File: config.mk
export PLATFORM = ihp-sg13g2
export DESIGN_NAME = sram_rdata_align_flat
export DESIGN_NICKNAME = d
export VERILOG_FILES = /design/src/rtl/sram_rdata_align_pkg.sv /design/src/rtl/sram_rdata_align_if.sv /design/src/rtl/sram_rdata_fifo.sv /design/src/rtl/sram_rdata_align.sv /design/src/flat_wrapper.sv
export SDC_FILE = /design/constraint.sdc
export NUM_CORES = 1
export LEC_CHECK = 0
export ABC_AREA = 1
export BUFFER_PORTS_ARGS = -buffer_cell sg13g2_buf_2
export CAP_MARGIN = 20
export CORE_ASPECT_RATIO = 1.4
export CORE_MARGIN = 24
export CORE_UTILIZATION = 35
export CTS_BUF_LIST = sg13g2_buf_4 sg13g2_buf_8 sg13g2_buf_16
export DETAILED_ROUTE_END_ITERATION = 8
export PLACE_DENSITY = 0.65
export REMOVE_ABC_BUFFERS = 1
export SYNTH_ARGS = -nofsm -noshare
export SYNTH_HDL_FRONTEND = slang
export SYNTH_HIERARCHICAL = 1
export SYNTH_SLANG_ARGS = --single-unit
File: constraint.sdc
create_clock -name clk -period 1.9 [get_ports clk]
set_input_delay 0.57 -clock clk [delete_from_list [all_inputs] [get_ports clk]]
set_output_delay 0.57 -clock clk [all_outputs]
set_load 0.005 [all_outputs]
File: src/rtl/sram_rdata_align_pkg.sv
// sram_rdata_align_pkg: width-config codes and bundle types shared by
// the SRAM read aligner and the write-side lane mux.
package sram_rdata_align_pkg;

  localparam logic [1:0] CONF_W32  = 2'b00;
  localparam logic [1:0] CONF_W16  = 2'b01;
  localparam logic [1:0] CONF_W8   = 2'b10;
  localparam logic [1:0] CONF_RSVD = 2'b11;

  typedef struct packed {
    logic [1:0] conf;
    logic [1:0] addr_lo;
    logic       sgn;
  } rd_meta_t;

  typedef struct packed {
    logic        err;
    logic [31:0] data;
  } rsp_ent_t;

endpackage

File: src/rtl/sram_rdata_align_if.sv
// sram_rdata_align_if: request, SRAM and response signals of the aligner.
// slave = aligner side, master = requester/SRAM/consumer side.
interface sram_rdata_align_if;

  logic        req_valid;
  logic        req_ready;
  logic [1:0]  req_conf;
  logic [1:0]  req_addr_lo;
  logic        req_signed;
  logic        sram_re;
  logic [31:0] sram_dout;
  logic        rsp_valid;
  logic        rsp_ready;
  logic [31:0] rsp_data;
  logic        rsp_err;

  modport slave (
    input  req_valid, req_conf, req_addr_lo, req_signed,
    input  sram_dout, rsp_ready,
    output req_ready, sram_re, rsp_valid, rsp_data, rsp_err
  );

  modport master (
    output req_valid, req_conf, req_addr_lo, req_signed,
    output sram_dout, rsp_ready,
    input  req_ready, sram_re, rsp_valid, rsp_data, rsp_err
  );

endinterface

File: src/rtl/sram_rdata_fifo.sv
// sram_rdata_fifo: DEPTH x W synchronous response FIFO.
// push_i/wdata_i write, pop_i reads head; valid_o/rdata_o = head entry.
module sram_rdata_fifo #(
  parameter int DEPTH = 2,
  parameter int W     = 33
) (
  input  logic         clk,
  input  logic         rst,
  input  logic         push_i,
  input  logic [W-1:0] wdata_i,
  input  logic         pop_i,
  output logic         valid_o,
  output logic [W-1:0] rdata_o
);

  localparam int AW = $clog2(DEPTH);

  logic [W-1:0]  mem_q [DEPTH];
  logic [AW-1:0] wr_q, wr_d;
  logic [AW-1:0] rd_q, rd_d;
  logic [AW:0]   cnt_q, cnt_d;

  always_comb begin
    wr_d  = wr_q;
    rd_d  = rd_q;
    cnt_d = cnt_q;
    if (push_i) wr_d = wr_q + 1'b1;
    if (pop_i)  rd_d = rd_q + 1'b1;
    unique case (1'b1)
      (push_i & ~pop_i): cnt_d = cnt_q + 1'b1;
      (pop_i & ~push_i): cnt_d = cnt_q - 1'b1;
      default: ;
    endcase
  end

  always_ff @(posedge clk or posedge rst) begin
    if (rst) begin
      wr_q  <= '0;
      rd_q  <= '0;
      cnt_q <= '0;
    end else begin
      wr_q  <= wr_d;
      rd_q  <= rd_d;
      cnt_q <= cnt_d;
    end
  end

  always_ff @(posedge clk) begin
    if (push_i) mem_q[wr_q] <= wdata_i;
  end

  // Head is forced to zero when empty so idle outputs are clean.
  assign valid_o = (cnt_q != '0);
  assign rdata_o = valid_o ? mem_q[rd_q] : '0;

endmodule

File: src/rtl/sram_rdata_align.sv
// sram_rdata_align: SRAM read-side lane aligner with credit-protected FIFO.
// Ports: clk, rst (async, active-high), bus (request/SRAM/response).
module sram_rdata_align
  import sram_rdata_align_pkg::*;
#(
  parameter int SRAM_LAT = 1,
  parameter int DEPTH    = 2
) (
  input logic               clk,
  input logic               rst,
  sram_rdata_align_if.slave bus
);

  localparam int CW = $clog2(DEPTH) + 1;

  logic [CW-1:0]       credits_q, credits_d;
  logic                req_ready;
  logic                accept;
  logic                pop;
  logic [SRAM_LAT-1:0] vld_q;
  rd_meta_t            meta_q [SRAM_LAT];
  rd_meta_t            meta_in;
  rsp_ent_t            cap;
  rsp_ent_t            head;
  logic                head_vld;

  function automatic rsp_ent_t lane_extract(
    input rd_meta_t    m,
    input logic [31:0] d
  );
    rsp_ent_t    r;
    logic [15:0] h;
    logic [7:0]  b;
    h      = m.addr_lo[1] ? d[31:16] : d[15:0];
    b      = d[{m.addr_lo, 3'b000} +: 8];
    r.err  = (m.conf == CONF_RSVD);
    r.data = d;
    unique case (1'b1)
      (m.conf == CONF_W16):
        r.data = {{16{m.sgn & h[15]}}, h};
      (m.conf == CONF_W8):
        r.data = {{24{m.sgn & b[7]}}, b};
      default: ;
    endcase
    return r;
  endfunction

  // Credits only count from the registered counter, so
  // req_ready never depends combinationally on rsp_ready.
  assign req_ready = (credits_q != '0);
  assign accept    = bus.req_valid & req_ready;
  assign pop       = head_vld & bus.rsp_ready;

  assign meta_in.conf    = bus.req_conf;
  assign meta_in.addr_lo = bus.req_addr_lo;
  assign meta_in.sgn     = bus.req_signed;

  always_comb begin
    credits_d = credits_q;
    unique case (1'b1)
      (accept & ~pop): credits_d = credits_q - 1'b1;
      (pop & ~accept): credits_d = credits_q + 1'b1;
      default: ;
    endcase
  end

  always_ff @(posedge clk or posedge rst) begin
    if (rst) begin
      credits_q <= CW'(DEPTH);
    end else begin
      credits_q <= credits_d;
    end
  end

  // Metadata rides alongside the SRAM access latency.
  always_ff @(posedge clk or posedge rst) begin
    if (rst) begin
      vld_q <= '0;
      for (int i = 0; i < SRAM_LAT; i++) begin
        meta_q[i] <= '0;
      end
    end else begin
      vld_q[0]  <= accept;
      meta_q[0] <= meta_in;
      for (int i = 1; i < SRAM_LAT; i++) begin
        vld_q[i]  <= vld_q[i-1];
        meta_q[i] <= meta_q[i-1];
      end
    end
  end

  assign cap = lane_extract(meta_q[SRAM_LAT-1], bus.sram_dout);

  sram_rdata_fifo #(
    .DEPTH (DEPTH),
    .W     ($bits(rsp_ent_t))
  ) u_fifo (
    .clk     (clk),
    .rst     (rst),
    .push_i  (vld_q[SRAM_LAT-1]),
    .wdata_i (cap),
    .pop_i   (pop),
    .valid_o (head_vld),
    .rdata_o (head)
  );

  assign bus.req_ready = req_ready;
  assign bus.sram_re   = accept;
  assign bus.rsp_valid = head_vld;
  assign bus.rsp_data  = head.data;
  assign bus.rsp_err   = head.err;

endmodule
File: src/flat_wrapper.sv
// flat-port wrapper written by rule: the top's interface ports become plain ports
module sram_rdata_align_flat import sram_rdata_align_pkg::*;
#(
  parameter int SRAM_LAT = 1,
  parameter int DEPTH    = 2
)
  (clk, rst, bus_req_valid, bus_req_conf, bus_req_addr_lo, bus_req_signed, bus_sram_dout, bus_rsp_ready, bus_req_ready, bus_sram_re, bus_rsp_valid, bus_rsp_data, bus_rsp_err);
  sram_rdata_align_if bus_i ();
  input logic clk;
  input logic rst;
  input wire logic [$bits(bus_i.req_valid)-1:0] bus_req_valid;
  input wire logic [$bits(bus_i.req_conf)-1:0] bus_req_conf;
  input wire logic [$bits(bus_i.req_addr_lo)-1:0] bus_req_addr_lo;
  input wire logic [$bits(bus_i.req_signed)-1:0] bus_req_signed;
  input wire logic [$bits(bus_i.sram_dout)-1:0] bus_sram_dout;
  input wire logic [$bits(bus_i.rsp_ready)-1:0] bus_rsp_ready;
  output wire logic [$bits(bus_i.req_ready)-1:0] bus_req_ready;
  output wire logic [$bits(bus_i.sram_re)-1:0] bus_sram_re;
  output wire logic [$bits(bus_i.rsp_valid)-1:0] bus_rsp_valid;
  output wire logic [$bits(bus_i.rsp_data)-1:0] bus_rsp_data;
  output wire logic [$bits(bus_i.rsp_err)-1:0] bus_rsp_err;
  assign bus_i.req_valid = bus_req_valid;
  assign bus_i.req_conf = bus_req_conf;
  assign bus_i.req_addr_lo = bus_req_addr_lo;
  assign bus_i.req_signed = bus_req_signed;
  assign bus_i.sram_dout = bus_sram_dout;
  assign bus_i.rsp_ready = bus_rsp_ready;
  assign bus_req_ready = bus_i.req_ready;
  assign bus_sram_re = bus_i.sram_re;
  assign bus_rsp_valid = bus_i.rsp_valid;
  assign bus_rsp_data = bus_i.rsp_data;
  assign bus_rsp_err = bus_i.rsp_err;
  sram_rdata_align #(.SRAM_LAT(SRAM_LAT), .DEPTH(DEPTH)) u_core (.clk(clk), .rst(rst), .bus(bus_i));
endmodule
* Word level (Yosys, flattened, before mapping)
Memory sizes are Yosys's and may differ from the RTL's.
Index checks and enable logic that the tools add are counted.
** Operators by class
- Add/subtract/negate cells :: 6
- Multipliers :: 0
- Divide/modulo/power cells :: 0
- Magnitude comparators :: 0
- Equal/unequal tests :: 3
- Shift-type cells :: 1
- Muxes and demuxes :: 7
- Bitwise logic cells :: 11
- Reductions and logical operators :: 4
** Operators by type and width (number)
- $pmux W32 S2 :: 1
- $mux W33 :: 1
- $shiftx A32 B6 Y8 :: 1
- $mux W16 :: 1
- $and A1 B1 Y1 :: 8
- $pmux W2 S2 :: 2
- $reduce_bool A2 Y1 :: 4
- $add A2 B1 Y2 const B :: 2
- $eq A2 B2 Y1 const B :: 2
- $sub A2 B1 Y2 const B :: 2
- $not A1 Y1 :: 3
- $add A1 B1 Y1 const B :: 2
- $eq A2 B1 Y1 const B :: 1
- $mux W1 :: 2
** Word-level totals
- Bits in registers :: 12
- Bits in latches :: 0
- RAM bits :: 66
- ROM bits :: 0
- Bits of input ports :: 41
- Logic and storage cells :: 41
- Memories kept :: 1
** Memories
- u_core.u_fifo.mem_q :: words 2, bits a word 33, read ports 1, clocked after memory_dff 0, write ports 1, line sram_rdata_fifo.sv:18 : logic [W-1:0] mem_q [DEPTH];

* Depth between registers and ports, before layout
Gate-level depths: netlist (run 1).
- Depth in word-level cells :: 5
- Depth in mapped cells :: 11

* Modules after synthesis
The synthesis (run 1) kept the hierarchy.
** Modules (own cells, without submodules)
- sram_rdata_fifo :: times used 1, cells each 381, area each 5978.4 um^2
- sram_rdata_align :: times used 1, cells each 155, area each 1694.6 um^2

* Worst setup path after synthesis (run 1)
Ideal clock, no wire load.
- Path kind :: in2reg
- Start :: input port bus_sram_dout[31]
- End :: memory u_core.u_fifo.mem_q[0][18]
- Library setup time :: 128 ps
- Arrival time :: 1122 ps
- Path slack :: 650 ps
- Stages on the path :: 7
- Buffers on the path :: 1
- Cells stage by stage :: nand2_1 -> a21oi_1 -> nand2_2 -> buf_2 -> nand3_1 -> inv_1 -> o21ai_1
** RTL lines
- from (decl) :: line flat_wrapper.sv:15 : input wire logic [$bits(bus_i.sram_dout)-1:0] bus_sram_dout;
- to (decl) :: line sram_rdata_fifo.sv:18

* Worst setup path after layout (run 1)
- Start :: register u_core.u_fifo.rd_q
- End :: output port bus_rsp_data[13]
** On the way
- Word-level cells in the longest chain between the ends :: 2
** RTL lines
- from (decl) :: line sram_rdata_fifo.sv:20 : logic [AW-1:0] rd_q, rd_d;
- from (signal assigned) :: line sram_rdata_fifo.sv:43 : rd_q <= rd_d;
- $mem_v2 Z2 W33
- $mux W33 :: line sram_rdata_fifo.sv:54 : assign rdata_o = valid_o ? mem_q[rd_q] : '0;
- to (decl) :: line flat_wrapper.sv:20 : output wire logic [$bits(bus_i.rsp_data)-1:0] bus_rsp_data;
Every way passes these cells.

==> results of run 1 <==
==> synth_stat cells, drive strengths merged <==
master / count
nand2: 145
o21ai: 99
inv: 84
dfrbpq: 78
nand3: 42
a21oi: 37
buf: 32
mux2: 7
nand4: 2
nor2: 2
xnor2: 2
xor2: 2
nand2b: 1
nor2b: 1
nor3: 1
tiehi: 1
==> layout by cell type (no fill, tap or decap) <==
cell type / instances
nand2_1: 139
o21ai_1: 99
inv_1: 84
buf_2: 81
dfrbpq_1: 78
tiehi: 66
buf_1: 50
nand3_1: 42
a21oi_1: 37
buf_16: 16
mux2_1: 7
nand2_2: 6
xnor2_1: 2
nand4_1: 2
xor2_1: 2
buf_8: 1
inv_4: 1
nor2_2: 1
nor3_1: 1
nor2b_1: 1
nor2_1: 1
inv_2: 1
nand2b_2: 1
==> kinds of logic (layout without fill, tap and decap cells) <==
group | Yosys count | after routing | share of synthesized area (%)
AO/OA/AOI/OAI | 136 | 136 | 16.08
buffers and inverters | 116 | 234 | 11.70
AND/OR/NAND/NOR | 194 | 194 | 19.91
multiplexers | 7 | 7 | 1.655
other | 1 | 66 | 0.09459
flip-flops | 78 | 78 | 49.80
XOR/XNOR | 4 | 4 | 0.7567
==> worst max-delay path, stage by stage (launching register included) <==
cell and delay [ns]:
dfrbpq_1 0.25, buf_2 0.17, buf_1 0.18, o21ai_1 0.10, a21oi_1 0.10, buf_2 0.10
==> path summary, 6_finish.rpt <==
| check | start | to | slack, ns | cells after the start |
|---|---|---|---|---|
| min in group asynchronous | rst | u_core/u_fifo/cnt_q[1] | 0.58 | 2 |
| min reg2reg | u_core/u_fifo/mem_q[0][13] | u_core/u_fifo/mem_q[0][13] | 0.29 | 2 |
| max reg2reg | u_core/meta_q[3] | u_core/u_fifo/mem_q[0][4] | 0.58 | 9 |
| max in group asynchronous | rst | u_core/meta_q[3] | 1.22 | 2 |
| max | u_core/u_fifo/rd_q | bus_rsp_data[13] | 0.14 | 5 |
| min | u_core/u_fifo/mem_q[0][13] | u_core/u_fifo/mem_q[0][13] | 0.29 | 2 |
==> power by group <==
group	switching [mW]	total, mW	internal, mW
Clock	0.530	1.79	1.26
Combinational	1.21	2.06	0.848
Sequential	0.247	3.42	3.18
==> registers in the layout, summed over array words and instances, names as in the netlist <==
signal,flops
u_core/credits_q,2
u_core/u_fifo/mem_q,66
u_core/u_fifo/rd_q,1
u_core/u_fifo/wr_q,1
u_core/u_fifo/cnt_q,2
u_core/vld_q,1
u_core/meta_q,5
==> layer usage <==
metal,up-vias,global-route usage [%]
Metal3,79,9.430
Metal1,2071,-
Metal5,-,0
Metal4,0,0
Metal2,1692,14.74
==> through the flow <==
stage,cells,power (mW),util (%),worst slack [ns]
2_1_floorplan,569,4.454,-,0.3039
3_3_place_gp,700,5.472,41.47,0.3960
3_5_place_dp,700,5.540,41.47,0.3904
4_1_cts,719,7.370,45.05,0.06747
5_1_grt,719,7.723,45.08,0.003894
6_report,719,7.270,45.08,0.1395
==> final cells by class <==
cell class                      instances  area share, %
Timing Repair Buffer                  131          11.47
Inverter                               84          4.854
Clock inverter                          2         0.1138
Sequential cell                        78          39.93
Clock buffer                           17          7.831
Tie cell                               66          5.006
Multi-Input combinational cell        341          30.79
==> impl_metrics.yaml, run 1 <==
outcome:
  status: "finished, violations left"
  violations: "max-fanout violations"
place:
  port_buffers: 76
  dp_hpwl_um: 13700
  place_congestion: 0.5447
  dpl-instance-area_mm2: 0.008803
layout:
  drive_gt1_share_pct: 15.02
  synthToLayoutAreaGrowth_pct: 24.71
  finalInstanceArea_mm2: 0.009569
  regArea_mm2: 0.003821
  fillers: 1340
  nNetsFinal: 760
  multi_input_area_mm2: 0.002947
  diodes: 0
detailed_routing:
  route.metal3.wl_um: 7411
  avgViaCountPerCell: 5.344
  wl_um: 16880
  wl_metal4_um: 391
  route.detailed.drc: 0
  via_count: 3842
  wl_per_cell_um: 23.47
  drtIter0Drc: 164
  drtPass1Iterations: 4
  wl_metal2_um: 9074
  highest_layer: "Metal4"
  ant_nets: 0
cts:
  cts.sinks: 78
  clk_pin_slew_ns: 0.03
  cts_tree: "done"
  ctsResizeCount: 0
  cts_setup_buffers: 0
  clockBufferDepth: 2
  root_buffer: "buf_8"
  clock_latency_ns: 0.29
  cts_made_buffers: 17
  cts_hold_buf: 0
  htreeDepth: 4
yosys:
  yosysWarningCount: 5
  synth_top_area_cell: "dfrbpq_1"
  ys_seq_area_share_pct: 49.80
  synth.area.top_cells: "dfrbpq_1 50%, nand2_1 13%, o21ai_1 12%"
  synth_cells: 536
  ys_ff_latch: 78
  synth_area_mm2: 0.007673
  synthDominantCellAreaShare_pct: 49.80
  ys_types: 23
  avgSynthCellArea_um2: 14.32
global_route:
  grt_pass1_vias: 4026
  grt_overflow: 0
  antenna_found_initial: 0
  gr-usage-all-layers_pct: 5.880
  grt_max_degree: 17
  grt_first_pass_wirelength_um: 25860
critical_path:
  path_max_fanout: 8
  path_class: "reg -> out"
  worst_setup_path_end_kind: "output pin"
  cp-start-kind: "flip-flop"
  arrival_ns: 1.19
  worst_ep_required_time_ns: 1.33
sta:
  rsz0062_at_grt: "no"
  fanout_violations: 1
  finalHoldViolations: 0
  hold_ws_ns: 0.2866
  setup_tns_ns: 0
  setup_viol: 0
  final-max-slew-violation-count: 0
  period_needed_ns: 1.760
  max_slew_margin_pct: 86.83
  skew_ns: 0.004627
  worst_slew_pin_slew_ns: 0.3301
  fin_crit_sh_pct: 92.66
  max_freq_ghz: 0.5680
die:
  start_util_pct: 36.15
  tap_cells: 0
  dieArea_mm2: 0.03864
  fp.coreArea_mm2: 0.02123
  die-width_um: 173.1
  die_h_um: 223.2
  rows: 45
  design.portCount: 77
power_and_ir_drop:
  p_per_area_mw_per_mm2: 759.7
  cellLeakagePower_nw: 774.5
  max-vdd-ir-drop_uv: 19840
worst_hold_path:
  hold_path.class: "reg -> reg"
flow_run:
  max-cap-violations: 0
No activity file was read; power rests on OpenSTA's default activity.
==> run 2, diff against run 1 <==
- BUFFER_PORTS_ARGS: -buffer_cell sg13g2_buf_2 -> default
- DONT_BUFFER_PORTS: default -> 1
- GPL_TIMING_DRIVEN: default -> 0
- PLACE_DENSITY: 0.65 -> 0.61
==> run 2 against run 1 <==
The run still ends with max-fanout violations unresolved. Via count shrank 6.7%. Maximum frequency shrank 0.15%. Wire length grew 4.5%. First-iteration DRC count shrank 21%. Clock power is essentially flat. Die area is the same. Critical path type unchanged. Critical endpoint is now bus_rsp_data[22].
==> impl_metrics.yaml, run 2 (same netlist as run 1, synthesis figures left out) <==
critical_path:
  reg2reg_from: "u_core/meta_q[2]"
  critical-path-top-delay-family: "buffers and inverters"
  worst_ep_required_time_ns: 1.33
  worst_setup_path_end_kind: "output pin"
  path_max_fanout: 8
  critPathLaunch: "u_core/u_fifo/cnt_q[1]"
  cp.buffers_inverters: 4
  ff2ff_setup_slack_ns: 0.19
  critPathMaxStageDelay_ns: 0.19
  cp_cell_sequence: "nor2_1 -> inv_2 -> buf_4 -> buf_4 -> buf_4 -> o21ai_1 -> a21oi_1"
  crit_slowest_cell: "dfrbpq_1"
  path_class: "reg -> out"
  arrival_ns: 1.19
  cp-start-kind: "flip-flop"
  crit_top_cell: "buf_4"
power_and_ir_drop:
  pwr-share-comb_pct: 25.1
  net-switching-power_mw: 1.942
  power_mw: 6.951
  max-vdd-ir-drop_uv: 78940
  cellLeakagePower_nw: 813.0
  intPower_mw: 5.008
  clock_power_share_pct: 25.8
  seqPwrFrac_pct: 49.1
  p_per_area_mw_per_mm2: 779.4
  swShare_pct: 27.94
sta:
  fin_crit_sh_pct: 92.80
  max_slew_margin_pct: 87.63
  period_needed_ns: 1.763
  final-max-slew-violation-count: 0
  finalHoldViolations: 0
  max_freq_ghz: 0.5672
  layout_setup_ws_ns: 0.1369
  setup_viol: 0
  skew_ns: 0.004599
  worst_slew_pin_slew_ns: 0.3102
  fanout_violations: 1
  rsz0062_at_grt: "no"
layout:
  fillers: 1346
  multi_input_area_mm2: 0.002974
  reg_top3: "u_core/u_fifo/mem_q (66), u_core/meta_q (5)"
  max_flop_register: "u_core/u_fifo/mem_q"
  finalInstanceArea_mm2: 0.008918
  diodes: 0
  regArea_mm2: 0.003823
  final_cell_mix: "139 x nand2_1, 99 x o21ai_1, 84 x inv_1"
  synthToLayoutAreaGrowth_pct: 16.22
  drive_gt1_share_pct: 6.552
  final-instance-count-excl-fill: 641
  nNetsFinal: 682
  layout_commonest_cell: "nand2_1"
  largest_reg_flops: 66
detailed_routing:
  drtIter0Drc: 129
  drtPass1Iterations: 4
  avgViaCountPerCell: 5.590
  wl_um: 17640
  route.detailed.drc: 0
  wl_per_cell_um: 27.51
  ant_nets: 0
  via_count: 3583
die:
  fp.coreArea_mm2: 0.02123
  rows: 45
  dieArea_mm2: 0.03864
  die-width_um: 173.1
  die_h_um: 223.2
  tap_cells: 0
  start_util_pct: 36.15
  design.portCount: 77
cts:
  clock_latency_ns: 0.30
  clockBufferDepth: 2
  cts_setup_buffers: 0
  cts_tree: "done"
  cts_made_buffers: 17
  cts.sinks: 78
  root_buffer: "buf_8"
  cts_hold_buf: 0
  htreeDepth: 4
  clk_pin_slew_ns: 0.03
place:
  dp_slack_ns: -0.1025
  dpl-instance-area_mm2: 0.008103
  port_buffers: 0
  place_congestion: 0.5382
  dp_hpwl_um: 14190
  dp.cells: 623
worst_hold_path:
  worstHoldStart: "u_core/u_fifo/mem_q[1][27]"
  hold_path.class: "reg -> reg"
global_route:
  gr-usage-all-layers_pct: 6.337
  antenna_found_initial: 0
  grt_max_degree: 17
  grt_first_pass_wirelength_um: 26590
  grt_overflow: 0
  grt_pass1_vias: 3720
outcome:
  violations: "max-fanout violations"
  status: "finished, violations left"
flow_run:
  max-cap-violations: 0
## run 2: cell type report
class	count	area share, %
clock buffer	17	8.403
clock inverter	2	0.1221
inverter	84	5.209
multi-input combinational	341	33.35
sequential	78	42.87
tie	66	5.371
timing repair buffer	53	4.680
## run 2: path summary, 6_finish.rpt
| path | end | cells past startpoint |
|---|---|---|
| max | bus_rsp_data[22] | 7 |
| min | u_core/u_fifo/mem_q[1][27] | 2 |
| max reg2reg | u_core/u_fifo/mem_q[1][21] | 13 |
| min reg2reg | u_core/u_fifo/mem_q[1][27] | 2 |
| max in group asynchronous | u_core/meta_q[4] | 1 |
| min in group asynchronous | u_core/u_fifo/cnt_q[0] | 1 |
## run 2: tightest hold or removal path: cells and delay by family (launching register included)
family	cells	cell delay, ns
AO/OA/AOI/OAI	1	0.04
AND/OR/NAND/NOR	1	0.04
flip-flops	1	0.17
## run 2: what timing repair did
| item | 4_1_cts | 5_1_grt |
|---|---|---|
| hold endpoints to repair | 0 | 0 |
| gates resized for setup | 13 | 5 |
| setup endpoints to repair | 49 | 56 |
## run 2: power by group through the flow
stage,registers [mW],logic [mW],clock network (mW)
2_1_floorplan,3.44,1.01,0
5_1_grt,3.46,2.04,1.89
4_1_cts,3.41,1.80,1.83
6_report,3.41,1.74,1.80
3_3_place_gp,3.53,1.43,0
3_5_place_dp,3.43,1.75,0
## run 2: per-stage QoR
step | hold WS (ns) | util, % | TNS (ns)
after floorplan | 0.2679 | - | 0
after global routing | 0.2704 | 42.01 | 0
after global placement | 0.2768 | 36.32 | -5.814
after CTS | 0.2878 | 41.97 | 0
after detailed placement | 0.2809 | 38.17 | -1.651
final | 0.2865 | 42.01 | 0
## run 2: layer usage
layer   global-route usage, %  wire length, µm  up-vias
Metal3                  9.880             7810       73
Metal4                      0              320        2
Metal2                  16.26             9505     1594
Metal5                      0                2        -
Metal1                      -                -     1914
